This run uses the ASAP7 PDK with modified .lib files. The gates' delay, capacitance and power values were changed, so the results differ from those of the original ASAP7. The other PDK files (.lef, .gds, wire RC) are unchanged.

### src/rtl/switch_router_pkg.sv
// Shared types and helpers for the break-before-make signal router.
package switch_router_pkg;

  typedef enum logic [1:0] {
    ST_IDLE   = 2'b00,
    ST_ACTIVE = 2'b01,
    ST_DEAD   = 2'b10
  } state_e;

  function automatic int clog2(input int v);
    int r;
    for (r = 0; (1 << r) < v; r++) begin
    end
    return r;
  endfunction

endpackage

### src/rtl/dead_time_counter.sv
// Down-counter timing the all-off interval; last flags the final dead cycle.
module dead_time_counter
  import switch_router_pkg::*;
#(
  parameter int DEAD_CYCLES = 4
) (
  input  logic clk,
  input  logic rst,
  input  logic load,
  input  logic tick,
  output logic last
);

  localparam int CNT_W = clog2(DEAD_CYCLES + 1);

  logic [CNT_W-1:0] count;

  // Only loaded or decremented while nonzero, so it never wraps.
  always_ff @(posedge clk) begin
    if (rst)                        count <= '0;
    else if (load)                  count <= CNT_W'(DEAD_CYCLES);
    else if (tick && count != '0)   count <= count - 1'b1;
  end

  assign last = (count == CNT_W'(1));

endmodule

### src/rtl/switch_router.sv
// Registered N-group signal router; every group entry passes an all-off dead interval.
module switch_router
  import switch_router_pkg::*;
#(
  parameter int N_GROUPS    = 2,
  parameter int N_SIG       = 2,
  parameter int DEAD_CYCLES = 4,
  parameter int SEL_W       = clog2(N_GROUPS)
) (
  input  logic                      clk,
  input  logic                      rst,
  input  logic                      en,
  input  logic [SEL_W-1:0]          sel,
  input  logic [N_SIG-1:0]          sig_in,
  output logic [N_GROUPS*N_SIG-1:0] sig_out,
  output logic [SEL_W-1:0]          active_grp,
  output logic                      busy,
  output logic                      sel_err
);

  state_e           state;
  logic [SEL_W-1:0] target;
  logic             sel_ok;
  logic             last;
  logic             load;
  logic             tick;

  assign sel_ok = (int'(sel) < N_GROUPS);

  // Place the bundle in one slice; every other slice stays zero.
  function automatic logic [N_GROUPS*N_SIG-1:0] route(input logic [SEL_W-1:0] g,
                                                       input logic [N_SIG-1:0]  d);
    logic [N_GROUPS*N_SIG-1:0] r;
    r = '0;
    for (int i = 0; i < N_GROUPS; i++)
      if (g == SEL_W'(i)) r[i*N_SIG +: N_SIG] = d;
    return r;
  endfunction

  always_comb begin
    load = 1'b0;
    if (en && sel_ok) begin
      case (state)
        ST_IDLE:   load = 1'b1;
        ST_ACTIVE: load = (sel != active_grp);
        default:   load = 1'b0;
      endcase
    end
    tick = en && (state == ST_DEAD);
  end

  dead_time_counter #(.DEAD_CYCLES(DEAD_CYCLES)) u_dead (
    .clk  (clk),
    .rst  (rst),
    .load (load),
    .tick (tick),
    .last (last)
  );

  always_ff @(posedge clk) begin
    if (rst) begin
      state      <= ST_IDLE;
      target     <= '0;
      active_grp <= '0;
      sig_out    <= '0;
      busy       <= 1'b0;
      sel_err    <= 1'b0;
    end else begin
      sel_err <= !sel_ok;
      case (state)
        ST_IDLE: begin
          sig_out <= '0;
          busy    <= 1'b0;
          if (en && sel_ok) begin
            state  <= ST_DEAD;
            target <= sel;
            busy   <= 1'b1;
          end
        end
        ST_DEAD: begin
          sig_out <= '0;
          if (!en) begin
            state <= ST_IDLE;
            busy  <= 1'b0;
          end else if (last) begin
            // A select arriving on the final dead edge still wins the target.
            state      <= ST_ACTIVE;
            busy       <= 1'b0;
            target     <= sel_ok ? sel : target;
            active_grp <= sel_ok ? sel : target;
            sig_out    <= route(sel_ok ? sel : target, sig_in);
          end else if (sel_ok) begin
            target <= sel;
          end
        end
        ST_ACTIVE: begin
          if (!en) begin
            state   <= ST_IDLE;
            sig_out <= '0;
          end else if (sel_ok && sel != active_grp) begin
            state   <= ST_DEAD;
            target  <= sel;
            busy    <= 1'b1;
            sig_out <= '0;
          end else begin
            sig_out <= route(active_grp, sig_in);
          end
        end
        default: begin
          state   <= ST_IDLE;
          sig_out <= '0;
          busy    <= 1'b0;
        end
      endcase
    end
  end

endmodule

### config.mk
export PLATFORM = asap7
export DESIGN_NAME = switch_router
export DESIGN_NICKNAME = d
export VERILOG_FILES = /design/src/rtl/switch_router_pkg.sv /design/src/rtl/dead_time_counter.sv /design/src/rtl/switch_router.sv
export SDC_FILE = /design/constraint.sdc
export NUM_CORES = 1
export LEC_CHECK = 0
export BUFFER_PORTS_ARGS = -buffer_cell BUFx2_ASAP7_75t_R
export CORE_AREA = 1 1 5.1 5.3
export CORNER = TC
export DETAILED_ROUTE_END_ITERATION = 10
export DIE_AREA = 0 0 6.1 6.3
export PLACE_DENSITY_LB_ADDON = 0.05
export SLEW_MARGIN = 20
export SYNTH_ARGS = -nofsm -noshare
export SYNTH_HDL_FRONTEND = slang
export SYNTH_SLANG_ARGS = --single-unit
export TC_NLDM_LIB_FILES = /design/modified/asap7sc7p5t_AO_RVT_TT_nldm_211120.lib /design/modified/asap7sc7p5t_INVBUF_RVT_TT_nldm_220122.lib /design/modified/asap7sc7p5t_OA_RVT_TT_nldm_211120.lib /design/modified/asap7sc7p5t_SIMPLE_RVT_TT_nldm_211120.lib /design/modified/asap7sc7p5t_SEQ_RVT_TT_nldm_220123.lib
### constraint.sdc
# times in ps, capacitances in fF
create_clock -name clk -period 620 [get_ports clk]
set_clock_uncertainty 10 [all_clocks]
set_input_delay 124 -clock clk [delete_from_list [all_inputs] [get_ports clk]]
set_output_delay 124 -clock clk [all_outputs]
set_load 10 [all_outputs]
### asap7_excerpts/config.mk
# From asap7/config.mk (excerpt)
# The design's config.mk overrides what is set with ?=.
export DONT_USE_CELLS          = *x1p*_ASAP7* *xp*_ASAP7*
export DONT_USE_CELLS          += SDF* ICG*
export MIN_ROUTING_LAYER       ?= M2
export MIN_CLK_ROUTING_LAYER   ?= M4
export MAX_ROUTING_LAYER       ?= M7
### asap7_excerpts/tech.lef
# From asap7/lef/asap7_tech_1x_201209.lef (excerpt)
LAYER M1
  TYPE ROUTING ;
  DIRECTION VERTICAL ;
  PITCH 0.036 ;
  WIDTH 0.018 ;
END M1
LAYER M2
  TYPE ROUTING ;
  DIRECTION HORIZONTAL ;
  WIDTH 0.018 ;
  PITCH 0.045 0.036 ;
END M2
LAYER M3
  TYPE ROUTING ;
  DIRECTION VERTICAL ;
  PITCH 0.036 ;
  WIDTH 0.018 ;
END M3
LAYER M4
  TYPE ROUTING ;
  DIRECTION HORIZONTAL ;
  PITCH 0.048 ;
  WIDTH 0.024 ;
END M4
LAYER M5
  TYPE ROUTING ;
  DIRECTION VERTICAL ;
  PITCH 0.048 ;
  WIDTH 0.024 ;
END M5
LAYER M6
  TYPE ROUTING ;
  DIRECTION HORIZONTAL ;
  PITCH 0.064 ;
  WIDTH 0.032 ;
END M6
LAYER M7
  TYPE ROUTING ;
  DIRECTION VERTICAL ;
  PITCH 0.064 ;
  WIDTH 0.032 ;
  TYPE ROUTING ;
  DIRECTION VERTICAL ;
END M7
# From asap7/lef/asap7sc7p5t_28_R_1x_220121a.lef (excerpt)
SITE asap7sc7p5t
  CLASS CORE ;
  SIZE 0.054 BY 0.270 ;
END asap7sc7p5t
### asap7_excerpts/setRC.tcl
# From asap7/setRC.tcl (excerpt)
# Resistance in kohm and capacitance in fF, per um of wire. Final timing uses extracted values instead.
set_layer_rc -layer M2 -resistance 4.62311E-02 -capacitance 1.84542E-01
set_layer_rc -layer M3 -resistance 3.63251E-02 -capacitance 1.53955E-01
set_layer_rc -layer M4 -resistance 2.03083E-02 -capacitance 1.89434E-01
set_layer_rc -layer M5 -resistance 1.93005E-02 -capacitance 1.71593E-01
set_layer_rc -layer M6 -resistance 1.18619E-02 -capacitance 1.76146E-01
set_layer_rc -layer M7 -resistance 1.25311E-02 -capacitance 1.47030E-01
set_wire_rc -signal -resistance 3.23151E-02 -capacitance 1.73323E-01
set_wire_rc -clock -resistance 5.13971E-02 -capacitance 1.44549E-01
### asap7_excerpts/modified/cells.lib
/* modified .lib: these are not the original PDK's values */
/* An excerpt, not the whole library; the values are the modified ones that the flow read. Cells:
   for some kinds of gate, the type with the most instances after synthesis (run 1). It also covers
   part of the worst setup path after synthesis (run 1). Delay tables are given for some arcs of
   that path, cut to the rows and columns near its slews and loads. Of an arc's conditions, only
   those that set its delay on the path are kept. Further tables are examples, with their first few
   index points only. Units and nominal conditions, the same in each file, are given once.
   Everything else is left out. */
/* /design/modified/asap7sc7p5t_AO_RVT_TT_nldm_211120.lib (modified) */
library (asap7sc7p5t_AO_RVT_TT_nldm_211120) {
  delay_model : table_lookup;
  capacitive_load_unit (1,ff);
  leakage_power_unit : "1pW";
  time_unit : "1ps";
  voltage_unit : "1V";
  nom_voltage : 0.7;
  lu_table_template (delay_template_7x7_x1) {
    variable_1 : input_net_transition;
    variable_2 : total_output_net_capacitance;
  }
  cell (AO21x1_ASAP7_75t_R) {
    area : 0.08748;
    leakage_power () {
      value : 103.133;
    }
    pin (Y) {
      direction : output;
      function : "(A1 * A2) + (B)";
      timing () {
        related_pin : "A1";
        timing_sense : positive_unate;
        timing_type : combinational;
        cell_rise (delay_template_7x7_x1) {
          index_1 ("5, 10, 20");
          index_2 ("0.72, 1.44, 2.88");
          values ( \
            "13.7994, 16.5078, 21.4294", \
            "14.7163, 17.4234, 22.3405", \
            "16.4006, 19.1106, 24.0376" \
          );
        }
      }
    }
    pin (A1) {
      direction : input;
      capacitance : 0.66167;
      rise_capacitance : 0.66167;
      fall_capacitance : 0.6515;
    }
    pin (A2) {
      direction : input;
      capacitance : 0.678324;
      rise_capacitance : 0.678324;
      fall_capacitance : 0.677836;
    }
    pin (B) {
      direction : input;
      capacitance : 0.679177;
      rise_capacitance : 0.671767;
      fall_capacitance : 0.679177;
    }
  }
}
/* /design/modified/asap7sc7p5t_INVBUF_RVT_TT_nldm_220122.lib (modified) */
library (asap7sc7p5t_INVBUF_RVT_TT_nldm_211120) {
  lu_table_template (delay_template_7x7_x1) {
    variable_1 : input_net_transition;
    variable_2 : total_output_net_capacitance;
  }
  power_lut_template (power_template_7x7_x1) {
    variable_1 : input_transition_time;
    variable_2 : total_output_net_capacitance;
  }
  cell (BUFx6f_ASAP7_75t_R) {
    area : 0.1458;
    leakage_power () {
      value : 511.59;
    }
    pin (Y) {
      direction : output;
      function : "A";
      timing () {
        related_pin : "A";
        timing_sense : positive_unate;
        timing_type : combinational;
        cell_rise (delay_template_7x7_x1) {
          index_1 ("5, 10, 20");
          index_2 ("2.88, 5.76, 11.52, 23.04");
          values ( \
            "17.7736, 20.7036, 25.8491, 35.4653", \
            "19.8681, 22.792, 27.9449, 37.5603", \
            "23.8679, 26.78, 31.9115, 41.5182" \
          );
        }
      }
    }
    pin (A) {
      direction : input;
      capacitance : 1.01041;
      rise_capacitance : 1.00942;
      fall_capacitance : 1.01041;
    }
  }
  cell (INVx1_ASAP7_75t_R) {
    area : 0.04374;
    leakage_power () {
      value : 53.7167;
    }
    pin (Y) {
      direction : output;
      function : "!A";
      timing () {
        related_pin : "A";
        timing_sense : negative_unate;
        timing_type : combinational;
        cell_rise (delay_template_7x7_x1) {
          index_1 ("5, 10");
          index_2 ("0.72, 1.44");
          values ( \
            "6.76901, 9.64443", \
            "8.52537, 11.3836" \
          );
        }
      }
      internal_power () {
        related_pin : "A";
        rise_power (power_template_7x7_x1) {
          index_1 ("5, 10");
          index_2 ("0.72, 1.44, 2.88");
          values ( \
            "0.2237, 0.229553, 0.233507", \
            "0.213876, 0.219398, 0.221089" \
          );
        }
      }
    }
    pin (A) {
      direction : input;
      capacitance : 0.564134;
      rise_capacitance : 0.564134;
      fall_capacitance : 0.563879;
    }
  }
}
/* /design/modified/asap7sc7p5t_OA_RVT_TT_nldm_211120.lib (modified) */
library (asap7sc7p5t_OA_RVT_TT_nldm_211120) {
  lu_table_template (delay_template_7x7_x1) {
    variable_1 : input_net_transition;
    variable_2 : total_output_net_capacitance;
  }
  cell (OA211x2_ASAP7_75t_R) {
    area : 0.11664;
    pin (Y) {
      direction : output;
      function : "(A1 * B * C) + (A2 * B * C)";
      timing () {
        related_pin : "B";
        timing_sense : positive_unate;
        timing_type : combinational;
        when : "(A1 * !A2 * C)";
        cell_rise (delay_template_7x7_x1) {
          index_1 ("10, 20, 40");
          index_2 ("1.44, 2.88, 5.76");
          values ( \
            "33.5099, 38.4389, 46.6766", \
            "36.3562, 41.2828, 49.5123", \
            "41.9775, 46.8133, 55.0897" \
          );
        }
      }
    }
    pin (A1) {
      direction : input;
      capacitance : 0.429521;
      rise_capacitance : 0.425148;
      fall_capacitance : 0.429521;
    }
    pin (A2) {
      direction : input;
      capacitance : 0.454879;
      rise_capacitance : 0.454653;
      fall_capacitance : 0.454879;
    }
    pin (B) {
      direction : input;
      capacitance : 0.346555;
      rise_capacitance : 0.346555;
      fall_capacitance : 0.341043;
    }
    pin (C) {
      direction : input;
      capacitance : 0.35592;
      rise_capacitance : 0.35592;
      fall_capacitance : 0.348353;
    }
  }
  cell (OA21x2_ASAP7_75t_R) {
    area : 0.10206;
    leakage_power () {
      value : 163.596;
    }
    pin (Y) {
      direction : output;
      function : "(A1 * B) + (A2 * B)";
    }
    pin (A1) {
      direction : input;
      capacitance : 0.488122;
      rise_capacitance : 0.481488;
      fall_capacitance : 0.488122;
    }
    pin (A2) {
      direction : input;
      capacitance : 0.514704;
      rise_capacitance : 0.513853;
      fall_capacitance : 0.514704;
    }
    pin (B) {
      direction : input;
      capacitance : 0.503936;
      rise_capacitance : 0.503936;
      fall_capacitance : 0.497298;
    }
  }
}
/* /design/modified/asap7sc7p5t_SIMPLE_RVT_TT_nldm_211120.lib (modified) */
library (asap7sc7p5t_SIMPLE_RVT_TT_nldm_211120) {
  lu_table_template (delay_template_7x7_x1) {
    variable_1 : input_net_transition;
    variable_2 : total_output_net_capacitance;
  }
  power_lut_template (power_template_7x7_x1) {
    variable_1 : input_transition_time;
    variable_2 : total_output_net_capacitance;
  }
  cell (AND2x2_ASAP7_75t_R) {
    area : 0.08748;
    leakage_power () {
      value : 134.807;
    }
    pin (Y) {
      direction : output;
      function : "(A * B)";
      timing () {
        related_pin : "A";
        timing_sense : positive_unate;
        timing_type : combinational;
        cell_rise (delay_template_7x7_x1) {
          index_1 ("5, 10");
          index_2 ("1.44, 2.88, 5.76");
          values ( \
            "24.527, 29.0497, 36.9076", \
            "26.0559, 30.565, 38.4531" \
          );
        }
      }
    }
    pin (A) {
      direction : input;
      capacitance : 0.560658;
      rise_capacitance : 0.560658;
      fall_capacitance : 0.545319;
    }
    pin (B) {
      direction : input;
      capacitance : 0.610534;
      rise_capacitance : 0.610189;
      fall_capacitance : 0.610534;
    }
  }
  cell (NAND2x1_ASAP7_75t_R) {
    area : 0.08748;
    leakage_power () {
      value : 142.327;
    }
    pin (Y) {
      direction : output;
      function : "(!A) + (!B)";
      timing () {
        related_pin : "B";
        timing_sense : negative_unate;
        timing_type : combinational;
        cell_rise (delay_template_7x7_x1) {
          index_1 ("20, 40, 80");
          index_2 ("0.72, 1.44");
          values ( \
            "14.9054, 18.7935", \
            "19.909, 25.2138", \
            "27.051, 34.3801" \
          );
        }
      }
    }
    pin (A) {
      direction : input;
      capacitance : 0.802048;
      rise_capacitance : 0.802048;
      fall_capacitance : 0.772717;
    }
    pin (B) {
      direction : input;
      capacitance : 0.802168;
      rise_capacitance : 0.800963;
      fall_capacitance : 0.802168;
    }
  }
  cell (NAND2x2_ASAP7_75t_R) {
    area : 0.1458;
    pin (Y) {
      direction : output;
      function : "(!A) + (!B)";
      timing () {
        related_pin : "B";
        timing_sense : negative_unate;
        timing_type : combinational;
        cell_fall (delay_template_7x7_x1) {
          index_1 ("10, 20");
          index_2 ("1.44, 2.88");
          values ( \
            "9.27377, 11.7255", \
            "11.6107, 14.8676" \
          );
        }
      }
    }
    pin (A) {
      direction : input;
      capacitance : 1.55686;
      rise_capacitance : 1.55686;
      fall_capacitance : 1.49651;
    }
    pin (B) {
      direction : input;
      capacitance : 1.65201;
      rise_capacitance : 1.65089;
      fall_capacitance : 1.65201;
    }
  }
  cell (NOR2x1_ASAP7_75t_R) {
    area : 0.08748;
    leakage_power () {
      value : 88.6278;
    }
    pin (Y) {
      direction : output;
      function : "(!A * !B)";
      timing () {
        related_pin : "A";
        timing_sense : negative_unate;
        timing_type : combinational;
        cell_rise (delay_template_7x7_x1) {
          index_1 ("5, 10, 20");
          index_2 ("0.72, 1.44, 2.88");
          values ( \
            "7.50189, 9.76969, 14.2373", \
            "8.71725, 11.003, 15.4938", \
            "10.6469, 13.1903, 17.7052" \
          );
        }
      }
    }
    pin (A) {
      direction : input;
      capacitance : 1.19162;
      rise_capacitance : 1.14685;
      fall_capacitance : 1.19162;
    }
    pin (B) {
      direction : input;
      capacitance : 1.21044;
      rise_capacitance : 1.21044;
      fall_capacitance : 1.2075;
    }
  }
  cell (OR3x1_ASAP7_75t_R) {
    area : 0.08748;
    leakage_power () {
      value : 82.9807;
    }
    pin (Y) {
      direction : output;
      function : "(A) + (B) + (C)";
      internal_power () {
        related_pin : "C";
        rise_power (power_template_7x7_x1) {
          index_1 ("5, 10, 20");
          index_2 ("0.72, 1.44");
          values ( \
            "0.116884, 0.121774", \
            "0.112575, 0.117374", \
            "0.108089, 0.111842" \
          );
        }
      }
    }
    pin (A) {
      direction : input;
      capacitance : 0.567849;
      rise_capacitance : 0.567849;
      fall_capacitance : 0.565836;
    }
    pin (B) {
      direction : input;
      capacitance : 0.53094;
      rise_capacitance : 0.520073;
      fall_capacitance : 0.53094;
    }
    pin (C) {
      direction : input;
      capacitance : 0.531214;
      rise_capacitance : 0.519334;
      fall_capacitance : 0.531214;
    }
  }
  cell (OR4x1_ASAP7_75t_R) {
    area : 0.10206;
    pin (Y) {
      direction : output;
      function : "(A) + (B) + (C) + (D)";
      timing () {
        related_pin : "D";
        timing_sense : positive_unate;
        timing_type : combinational;
        cell_fall (delay_template_7x7_x1) {
          index_1 ("10, 20, 40");
          index_2 ("1.44, 2.88");
          values ( \
            "56.3528, 65.2599", \
            "58.8979, 67.8042", \
            "63.4883, 72.3495" \
          );
        }
      }
    }
    pin (A) {
      direction : input;
      capacitance : 0.572328;
      rise_capacitance : 0.572328;
      fall_capacitance : 0.568798;
    }
    pin (B) {
      direction : input;
      capacitance : 0.529781;
      rise_capacitance : 0.519431;
      fall_capacitance : 0.529781;
    }
    pin (C) {
      direction : input;
      capacitance : 0.525866;
      rise_capacitance : 0.515548;
      fall_capacitance : 0.525866;
    }
    pin (D) {
      direction : input;
      capacitance : 0.544543;
      rise_capacitance : 0.5326;
      fall_capacitance : 0.544543;
    }
  }
  cell (TIELOx1_ASAP7_75t_R) {
    area : 0.04374;
    leakage_power () {
      value : 1.93704;
    }
    pin (L) {
      direction : output;
      function : "0";
    }
  }
  cell (XNOR2x2_ASAP7_75t_R) {
    area : 0.16038;
    leakage_power () {
      value : 399.748;
    }
    pin (Y) {
      direction : output;
      function : "(A * B) + (!A * !B)";
      timing () {
        related_pin : "A";
        timing_sense : positive_unate;
        timing_type : combinational;
        when : "B";
        cell_rise (delay_template_7x7_x1) {
          index_1 ("5, 10");
          index_2 ("1.44, 2.88");
          values ( \
            "24.5785, 28.7265", \
            "25.8744, 30.0219" \
          );
        }
      }
    }
    pin (A) {
      direction : input;
      capacitance : 1.06019;
      rise_capacitance : 1.05555;
      fall_capacitance : 1.06019;
    }
    pin (B) {
      direction : input;
      capacitance : 1.02498;
      rise_capacitance : 1.02498;
      fall_capacitance : 0.910989;
    }
  }
}
/* /design/modified/asap7sc7p5t_SEQ_RVT_TT_nldm_220123.lib (modified) */
library (asap7sc7p5t_SEQ_RVT_TT_nldm_220123) {
  lu_table_template (delay_template_7x7) {
    variable_1 : input_net_transition;
    variable_2 : total_output_net_capacitance;
  }
  power_lut_template (passive_power_template_7x1) {
    variable_1 : input_transition_time;
  }
  cell (DFFHQNx1_ASAP7_75t_R) {
    area : 0.2916;
    leakage_power () {
      value : 186.087;
    }
    pin (QN) {
      direction : output;
      function : "IQN";
      timing () {
        related_pin : "CLK";
        timing_sense : non_unate;
        timing_type : rising_edge;
        cell_rise (delay_template_7x7) {
          index_1 ("5, 10, 20");
          index_2 ("0.72, 1.44, 2.88");
          values ( \
            "63.2956, 69.874, 80.5881", \
            "65.6253, 72.2111, 82.9275", \
            "70.024, 76.6117, 87.3269" \
          );
        }
      }
    }
    pin (CLK) {
      direction : input;
      capacitance : 0.460494;
      rise_capacitance : 0.460233;
      fall_capacitance : 0.460494;
      internal_power () {
        when : "(!D * !QN)";
        fall_power (passive_power_template_7x1) {
          index_1 ("5, 10");
          values ( \
            "0.889447, 0.884128" \
          );
        }
      }
    }
    pin (D) {
      direction : input;
      capacitance : 0.542057;
      rise_capacitance : 0.542057;
      fall_capacitance : 0.539035;
    }
    ff (IQN,IQNN) {
      clocked_on : "CLK";
      next_state : "!D";
    }
  }
}
Results with the modified .lib:
## Use of the excerpt's cells after synthesis (run 1)

Cells by type:

| library cell | number | area of all instances (um^2) |
|---|---|---|
| INVx1 | 15 | 0.656 |
| DFFHQNx1 | 11 | 3.208 |
| OR3x1 | 7 | 0.612 |
| OA21x2 | 5 | 0.510 |
| NOR2x1 | 5 | 0.437 |
| OA211x2 | 4 | 0.467 |
| AO21x1 | 4 | 0.350 |
| NAND2x1 | 4 | 0.350 |
| BUFx6f | 3 | 0.437 |
| AND2x2 | 3 | 0.262 |
| XNOR2x2 | 2 | 0.321 |
| NAND2x2 | 1 | 0.146 |
| OR4x1 | 1 | 0.102 |
| TIELOx1 | 1 | 0.044 |
| types not in the excerpt (7) | 10 | 1.064 |
| all cells | 76 | 8.967 |

## Slew, load and delay along the worst setup path after synthesis (run 1)

OpenSTA, ideal clock, no wires.

| start of the path | value |
|---|---|
| kind | input port to flip-flop |
| arrival at the input port | 124.0 ps |

Arcs:

| library cell | arc | transitions | input slew (ps) | load capacitance (fF) | cell delay (ps) | output arrival (ps) |
|---|---|---|---|---|---|---|
| BUFx6f | A -> Y | rise -> rise | 0.0 | 5.78 | 18.6 | 142.6 |
| NAND2x2 | B -> Y | rise -> fall | 15.5 | 1.91 | 11.5 | 154.1 |
| OR4x1 | D -> Y | fall -> fall | 13.0 | 2.56 | 64.1 | 218.2 |
| NAND2x1 | B -> Y | fall -> rise | 36.4 | 0.35 | 16.4 | 234.6 |
| OA211x2 | B -> Y | rise -> rise | 21.8 | 1.01 | 35.4 | 270.0 |
| BUFx6f | A -> Y | rise -> rise | 15.2 | 0.54 | 19.6 | 289.5 |

| end of the path | value |
|---|---|
| arrival | 289.5 ps |
| data required time | 591.2 ps |
| slack | 301.6 ps |

Results with the modified .lib:
==> results of run 1 <==
[layout by cell type, fill, tap and decap left out]
cell	instances
OR3x1	7
OA211x2	4
NOR2x1	5
AOI211x1	1
DFFHQNx1	11
AND2x2	3
OR4x1	1
AND3x1	1
AO21x1	4
INVx1	15
XNOR2x2	2
OR2x2	1
TIELOx1	1
BUFx4	1
BUFx2	14
OA21x2	5
NAND2x2	1
AOI21x1	2
NAND2x1	4
OAI21x1	2
[worst min-delay path: stages (launching register included)]
cell      delay [ps]
DFFHQNx1          80
AO21x1            20
AOI21x1            7
[layout make-up]
type	instances	share of cell area, %
flip-flops and latches	11	31.2
well taps	30	8.51
repair buffers	11	7.80
inverters	15	6.38
tie cells	1	0.426
clock buffers	4	3.12
multi-input cells	43	42.6
[through the flow]
step           hold slack, ps  setup slack, ps  instances  utilization [%]
6_report                 74.5              278        115             62.7
5_1_grt                  77.6              270        115             62.7
4_1_cts                  74.3              277        115             62.7
3_5_place_dp             74.8              288        111             60.7
3_3_place_gp             74.3              291        111             60.7
2_1_floorplan            72.0              302         76                -
[sequential cells by signal, indices dropped and copies added (netlist names)]
register	flops
sig_out	4
u_dead.count	3
state	2
active_grp	1
busy	1
[worst paths after layout]
path,to,slack (ps),cells past startpoint,startpoint
setup reg to reg,busy,326,4,state[0]
hold reg to reg,u_dead.count[0],75,2,u_dead.count[1]
setup / recovery,active_grp,278,2,active_grp
hold / removal,u_dead.count[0],75,2,u_dead.count[1]
[cells by family after synthesis]
family / Yosys count
flip-flops: 11
buffers and inverters: 21
XOR/XNOR: 2
AND/OR/NAND/NOR: 23
AO/OA/AOI/OAI: 18
other: 1
[power by group through the flow]
stage          combinational (mW)  sequential, mW  clock [mW]
4_1_cts                   0.00898          0.0346      0.0201
6_report                  0.00897          0.0347      0.0201
3_5_place_dp              0.00895          0.0360           0
5_1_grt                   0.00934          0.0347      0.0208
2_1_floorplan             0.00915          0.0354           0
3_3_place_gp              0.00895          0.0360           0
[layer usage]
metal | wire length (um) | global-route usage (%)
M7 | 0 | 0
M5 | 8 | 3.48
M6 | 0 | 0
M2 | 51 | 10.3
M3 | 53 | 7.57
M4 | 14 | 2.75
[Yosys cell counts (3+ instances only)]
cell / number / share of area, %
DFFHQNx1: 11 / 36
OA211x2: 4 / 5.2
AND2x2: 3 / 2.9
NOR2x1: 5 / 4.9
OR3x1: 7 / 6.8
INVx1: 15 / 7.3
OA21x2: 5 / 5.7
AO21x1: 4 / 3.9
NAND2x1: 4 / 3.9
BUFx6f: 3 / 4.9
==> qor.yml, run 1 <==
status: "completed"
min_period_over_period_pct: 55.2
grt-ovfl-total: 0
viasPerCell: 5.01
h-tree-depth: 1
cts_buffers: 3
diodes: 0
multi_input_area_um2: 4.37
slowest_stage: "DFFHQNx1"
critical_path_class: "reg2out"
grt_pass1_wl_um: 229
grt_pass1_vias: 579
synth-compound-area-share_pct: 22.0
postCtsSetupBuffers: 0
power.internal_mw: 0.0515
synth_cell_types: 21
netlist_area_um2: 8.97
final_hold_viol_count: 0
powerDensity_nw_per_um2: 6200
ys_warn_count: 1
critPathMaxFanout: 4
rsz0062_at_grt: "no"
cts_resized: 0
io_pins: 13
drv_slew: 0
path_buf_inv: 2
synthCells: 76
via_count: 576
die_h_um: 6.30
async_flop_share_pct: 0
synth_comb_area_leader: "simple AND/OR/NAND/NOR gates"
holdBufCountCts: 0
drive_above_1_share_pct: 36.5
num_rows: 15
crit_required_ps: 486
cts.reportedPaths.clkPinSlew_ps: 26
seq_area_frac_synth_pct: 35.8
power.total_mw: 0.0637
critPathMaxStageDelay_ps: 90
ant_nets: 0
maxCapViolCount: 0
synth-xor-area-share_pct: 3.58
fillers: 102
grt_max_degree: 11
post_dp_cell_area_um2: 9.96
max_slew.worst_pin.slew_ps: 120
cp-start-kind: "register"
p_clk_share_pct: 31.5
syn_nets: 82
synth-adder-area-share_pct: 0
setup.worst_path.end_class: "output pin"
ys.flop_type: "DFFHQNx1"
cts_tree: "built"
clock-sinks: 11
combPwrFrac_pct: 14.1
core_um2: 16.4
yosys.area_share.simple_pct: 23.3
ys_ff_latch: 11
die_area_um2: 38.4
p_sw_share_pct: 19.2
drc: 0
cp.arrival_ps: 208
post-route-min-period_ps: 342
routed_wirelength_um: 128
syn_avg_cell_area_um2: 0.118
area_delta_synth_final_pct: 14.6
maxSlewHeadroom_pct: 62.4
gp_congestion: 0.509
grt.total_usage_pct: 4.80
peakVddDrop_mv: 1.47
io_buffers: 11
dp_hpwl_um: 102
route.detailed.wl_per_inst_um: 1.11
pwr-share-seq_pct: 54.4
setup_tns_ps: 0
clockBufferDepth: 2
seq_area_um2: 3.21
fin_nets: 92
finalSetupViolCount: 0
fmax_mhz: 2920
drtIter0Drc: 2
chipWidth_um: 6.10
clk_latency_ps: 49
path_cells: "INVx1, BUFx2"
drtPass1Iterations: 3
p_switching_mw: 0.0122
worstHoldPathType: "reg2reg"
start_util_pct: 54.7
root_buffer: "BUFx2"
final_area_um2: 10.3
cpLargestDelayFamily: "flip-flops"
p_leak_nw: 8.36
No activity file was read; power rests on OpenSTA's default activity.
==> run 2: changes to the inputs <==
--- a/config.mk
+++ b/config.mk
@@ -6,10 +6,10 @@
 export NUM_CORES = 1
 export LEC_CHECK = 0
 export BUFFER_PORTS_ARGS = -buffer_cell BUFx2_ASAP7_75t_R
-export CORE_AREA = 1 1 5.1 5.3
+export CORE_MARGIN = 1
+export CORE_UTILIZATION = 48
 export CORNER = TC
 export DETAILED_ROUTE_END_ITERATION = 10
-export DIE_AREA = 0 0 6.1 6.3
 export PLACE_DENSITY_LB_ADDON = 0.05
 export SLEW_MARGIN = 20
 export SYNTH_ARGS = -nofsm -noshare
==> constraint.sdc (replaced) <==
# times in ps, capacitances in fF
create_clock -name clk -period 300 [get_ports clk]
set_clock_uncertainty 10 [all_clocks]
set_input_delay 60 -clock clk [delete_from_list [all_inputs] [get_ports clk]]
set_output_delay 60 -clock clk [all_outputs]
set_load 10 [all_outputs]
Results with the modified .lib:
==> run 2 against run 1 <==
Against the previous run: power increased by 110%; via count increased by 5.0%; critical path depth grew 2; clock power increased by 100%; non-clock buffer count rose by 2; final cell count up 1.7%; sequential cell count did not move; register-to-register slack got worse by 300 ps; count of clock-buffer cells in the layout is the same; largest cell class unchanged; highest routed layer unchanged.
==> qor.yml, run 2 (synthesis gave the netlist of run 1 again) <==
clock-sinks: 11
chipWidth_um: 6.32
dp_hpwl_um: 107
top_regs: "sig_out: 4 flops, u_dead.count: 3 flops, state: 2 flops"
drv_slew: 0
dp.cells: 113
ant_nets: 0
fmax_mhz: 3580
cts.reportedPaths.clkPinSlew_ps: 24
grt_use_m2_pct: 8.86
final_cell_mix: "INVx1 (15), BUFx2 (14), DFFHQNx1 (11)"
max_flop_register: "sig_out"
area_delta_synth_final_pct: 16.6
drc: 0
critical_path_class: "reg2reg"
viasPerCell: 5.17
rsz0062_at_grt: "no"
top_usage_layer: "M2"
cp.arrival_ps: 302
critPathMaxFanout: 7
status: "completed"
drtPass1Iterations: 2
grt.total_usage_pct: 4.38
ff2ff_path_depth: 4
crit_required_ps: 323
grt_pass1_vias: 560
peakVddDrop_mv: 3.27
num_rows: 15
h-tree-depth: 1
postCtsSetupBuffers: 0
pwr-share-seq_pct: 54.3
grt_pass1_wl_um: 220
max_slew.worst_pin.slew_ps: 95.1
drive_above_1_share_pct: 37.9
r2r-end: "active_grp"
timing.reg2reg.setup_slack_ps: 21
grt-ovfl-total: 0
min_period_over_period_pct: 93.1
drtIter0Drc: 3
largest_reg_flops: 4
p_leak_nw: 8.76
setup_tns_ps: 0
fin_nets: 94
io_pins: 13
cts_resized: 0
route.detailed.wl_per_inst_um: 1.12
cts_tree: "built"
cp-start-kind: "register"
power.internal_mw: 0.107
r2r_start: "state[0]"
diodes: 0
layoutNonFillerInstCount: 117
final_common_cell: "INVx1"
combPwrFrac_pct: 14.9
p_sw_share_pct: 18.6
routed_wirelength_um: 131
root_buffer: "BUFx2"
maxCapViolCount: 0
fillers: 103
worstSetupEndpoint: "active_grp"
via_count: 605
start_util_pct: 51.9
io_buffers: 11
critPathLaunch: "state[0]"
final_hold_viol_count: 0
die_h_um: 6.32
core_um2: 17.3
maxSlewHeadroom_pct: 70.3
p_switching_mw: 0.0245
clockBufferDepth: 2
gp_congestion: 0.493
post-route-min-period_ps: 279
die_area_um2: 40.0
p_clk_share_pct: 30.8
powerDensity_nw_per_um2: 12600
worstHoldPathType: "in2reg"
cts_buffers: 3
finalSetupViolCount: 0
grt.m4_usage_pct: 2.78
setup.worst_path.end_class: "register"
holdBufCountCts: 0
clk_latency_ps: 48
grt_max_degree: 9
grtUsagem3_pct: 7.51
[run 2: cell types whose count changed in the layout (fill, tap and decap cells not counted), sizes merged]
| cell | previous run | this run |
|---|---|---|
| BUF | 15 | 17 |
[run 2: worst min path at each step]
| stage | startpoint | endpoint | cells after the start |
|---|---|---|---|
| 3_3_place_gp | u_dead.count[1] | u_dead.count[0] | 2 |
| 3_5_place_dp | u_dead.count[1] | u_dead.count[0] | 2 |
| 6_report | sig_in[1] | sig_out[1] | 3 |
| 5_1_grt | sig_in[0] | sig_out[2] | 3 |
| 2_1_floorplan | sig_in[0] | sig_out[0] | 2 |
| 4_1_cts | sig_in[1] | sig_out[1] | 3 |
[run 2: cell type report]
class	instances	area, um^2	area share, %
Tie cell	1	0.0437	0.418
Clock buffer	4	0.321	3.07
Inverter	15	0.656	6.28
Tap cell	30	0.875	8.37
Timing Repair Buffer	13	0.977	9.34
Multi-Input combinational cell	43	4.37	41.8
Sequential cell	11	3.21	30.7
[run 2: power groups by stage]
stage | clock, mW | sequential [mW] | combinational [mW]
6_report | 0.0406 | 0.0715 | 0.0196
5_1_grt | 0.0426 | 0.0716 | 0.0203
4_1_cts | 0.0412 | 0.0715 | 0.0197
3_5_place_dp | 0 | 0.0743 | 0.0196
3_3_place_gp | 0 | 0.0743 | 0.0197
2_1_floorplan | 0 | 0.0732 | 0.0189
[run 2: through the flow]
| step | instance area (um^2) | utilization (%) | setup WS, ps | hold WS (ps) | power (mW) |
|---|---|---|---|---|---|
| global placement | 10.1 | 58.6 | 18.6 | 73.9 | 0.0940 |
| global route | 10.5 | 60.5 | 10.9 | 18.4 | 0.135 |
| floorplan | 8.97 | - | 28.9 | 55.4 | 0.0921 |
| finish | 10.5 | 60.5 | 20.8 | 20.2 | 0.132 |
| detailed placement | 10.1 | 58.6 | 17.4 | 74.9 | 0.0939 |
| CTS | 10.5 | 60.5 | 20.6 | 19.6 | 0.132 |
[run 2: critical path, stage by stage (launching register included)]
cell and delay (ps):
DFFHQNx1 110, NAND2x2 21, OR4x1 69, NAND2x1 19, OA211x2 35
[run 2: routing by layer]
metal | part of all wire (%) | routed length [um] | up-vias
M3 | 44 | 57 | 30
M6 | 0 | 0 | 0
M7 | 0 | 0 | -
M1 | - | - | 259
M5 | 4.6 | 6 | 0
M2 | 40 | 53 | 304
M4 | 11 | 14 | 12
==> run 3: changes to the inputs <==
--- a/config.mk
+++ b/config.mk
@@ -6,10 +6,15 @@
 export NUM_CORES = 1
 export LEC_CHECK = 0
 export BUFFER_PORTS_ARGS = -buffer_cell BUFx2_ASAP7_75t_R
+export CELL_PAD_IN_SITES_DETAIL_PLACEMENT = 0
+export CELL_PAD_IN_SITES_GLOBAL_PLACEMENT = 1
+export CORE_ASPECT_RATIO = 1.2
 export CORE_MARGIN = 1
-export CORE_UTILIZATION = 48
+export CORE_UTILIZATION = 37
 export CORNER = TC
 export DETAILED_ROUTE_END_ITERATION = 10
+export GPL_ROUTABILITY_DRIVEN = 0
+export MAX_ROUTING_LAYER = M5
 export PLACE_DENSITY_LB_ADDON = 0.05
 export SLEW_MARGIN = 20
 export SYNTH_ARGS = -nofsm -noshare
Results with the modified .lib:
==> run 3 against run 2 <==
Against the previous run: count of clock-buffer cells in the layout is 1 lower; non-clock buffer count is 1 higher; critical path depth is 2 lower; sequential share of layout area is 0.83 points lower; first-iteration DRC count is 67% lower; design area is 2.8% higher; final cell count is 7.7% higher; clock power is 13% lower; critical path type is now reg2out; largest power group unchanged; highest routed layer unchanged.
==> qor.yml, run 3 (synthesis gave the netlist of run 1 again) <==
dp_hpwl_um: 121
setup.worst_path.end_class: "output pin"
finalSetupViolCount: 0
drc: 0
wl_m4_um: 10
peakVddDrop_mv: 3.16
top_regs: "sig_out: 4 flops, u_dead.count: 3 flops, state: 2 flops"
grt_pass1_vias: 617
viasPerCell: 4.76
fin_nets: 95
critPathLaunch: "active_grp"
wl_m2_um: 52
post-route-min-period_ps: 281
critical_path_class: "reg2out"
io_pins: 13
r2r_start: "state[1]"
dp.cells: 122
diodes: 0
min_period_over_period_pct: 93.6
drv_slew: 0
final_area_um2: 10.7
min_from: "sig_in[1]"
final_core_util_pct: 47.3
cts_buffers: 3
rsz0062_at_grt: "no"
via_count: 600
die_h_um: 7.39
powerDensity_nw_per_um2: 11800
final_cell_mix: "INVx1 (15), BUFx2 (14), DFFHQNx1 (11)"
clock-sinks: 11
die_area_um2: 48.0
grt_max_degree: 9
post_dp_cell_area_um2: 10.5
clockBufferDepth: 2
drtPass1Iterations: 2
layoutNonFillerInstCount: 126
grt_pass1_wl_um: 245
max_flop_register: "sig_out"
num_rows: 19
min_path_cells: 3
largest_reg_flops: 4
critPathMaxFanout: 4
root_buffer: "BUFx2"
area_delta_synth_final_pct: 19.8
worstHoldEndpoint: "sig_out[1]"
crit_required_ps: 230
critPathMaxStageDelay_ps: 90
clk_latency_ps: 50
io_buffers: 11
maxSlewHeadroom_pct: 72.4
postCtsSetupBuffers: 0
fmax_mhz: 3560
max_slew.worst_pin.slew_ps: 88.2
final_hold_viol_count: 0
chipWidth_um: 6.49
h-tree-depth: 1
maxCapViolCount: 0
hold_slack_ps: 16.3
path_cells: "INVx1, BUFx2"
core_um2: 22.7
ff2ff_path_depth: 3
cts_resized: 0
drtIter0Drc: 1
worstHoldPathType: "in2reg"
route.detailed.wl_per_inst_um: 1.11
wl_m3_um: 70
drive_above_1_share_pct: 38.6
timing.reg2reg.setup_slack_ps: 32
status: "completed"
start_util_pct: 39.5
grt.total_usage_pct: 5.27
fillers: 148
cp-start-kind: "register"
cp.arrival_ps: 211
p_leak_nw: 8.85
cts_tree: "built"
ant_nets: 0
holdBufCountCts: 0
cts.reportedPaths.clkPinSlew_ps: 29
final_common_cell: "INVx1"
routed_wirelength_um: 140
grt-ovfl-total: 0
r2r-end: "u_dead.count[1]"
slowest_stage: "DFFHQNx1"
setup_tns_ps: 0
[run 3: worst max-delay path: cells and delay by family (launching register included)]
family,cells,cell delay [ps]
buffers and inverters,2,69
flip-flops,1,90
[run 3: worst max path at each step]
stage            endpoint  slack [ps]
6_report       active_grp          19
5_1_grt        active_grp          10
4_1_cts        active_grp          18
3_5_place_dp   active_grp          32
3_3_place_gp   active_grp          34
2_1_floorplan  active_grp          29
[run 3: power by group]
group	total [mW]	internal (mW)	switching, mW	leakage, nW
logic	0.0208	0.0113	0.00948	6.54
registers	0.0711	0.0694	0.00163	1.97
clock network	0.0353	0.0197	0.0156	0.336
total	0.127	0.101	0.0267	8.85
[run 3: area by class of cell]
| cell class | instances | area, um^2 | area share (%) |
|---|---|---|---|
| Multi-Input combinational cell | 43 | 4.37 | 40.7 |
| Sequential cell | 11 | 3.21 | 29.9 |
| Tap cell | 38 | 1.11 | 10.3 |
| Timing Repair Buffer | 14 | 1.06 | 9.90 |
| Inverter | 15 | 0.656 | 6.11 |
| Clock buffer | 3 | 0.219 | 2.04 |
| Clock inverter | 1 | 0.0729 | 0.678 |
| Tie cell | 1 | 0.0437 | 0.407 |
[run 3: per-layer routing]
| metal | vias up | share of wire (%) | GRT usage [%] |
|---|---|---|---|
| M4 | 10 | 7.1 | 1.76 |
| M7 | - | 0 | - |
| M3 | 23 | 50 | 8.57 |
| M6 | 0 | 0 | - |
| M1 | 261 | - | - |
| M5 | 0 | 5.0 | 1.96 |
| M2 | 306 | 37 | 7.49 |
[run 3: through the flow]
| stage | setup WS (ps) | power, mW |
|---|---|---|
| after floorplan | 28.9 | 0.0921 |
| after global placement | 33.8 | 0.0950 |
| after detailed placement | 32.1 | 0.0948 |
| after CTS | 17.7 | 0.128 |
| after global routing | 10.0 | 0.130 |
| final | 19.2 | 0.127 |
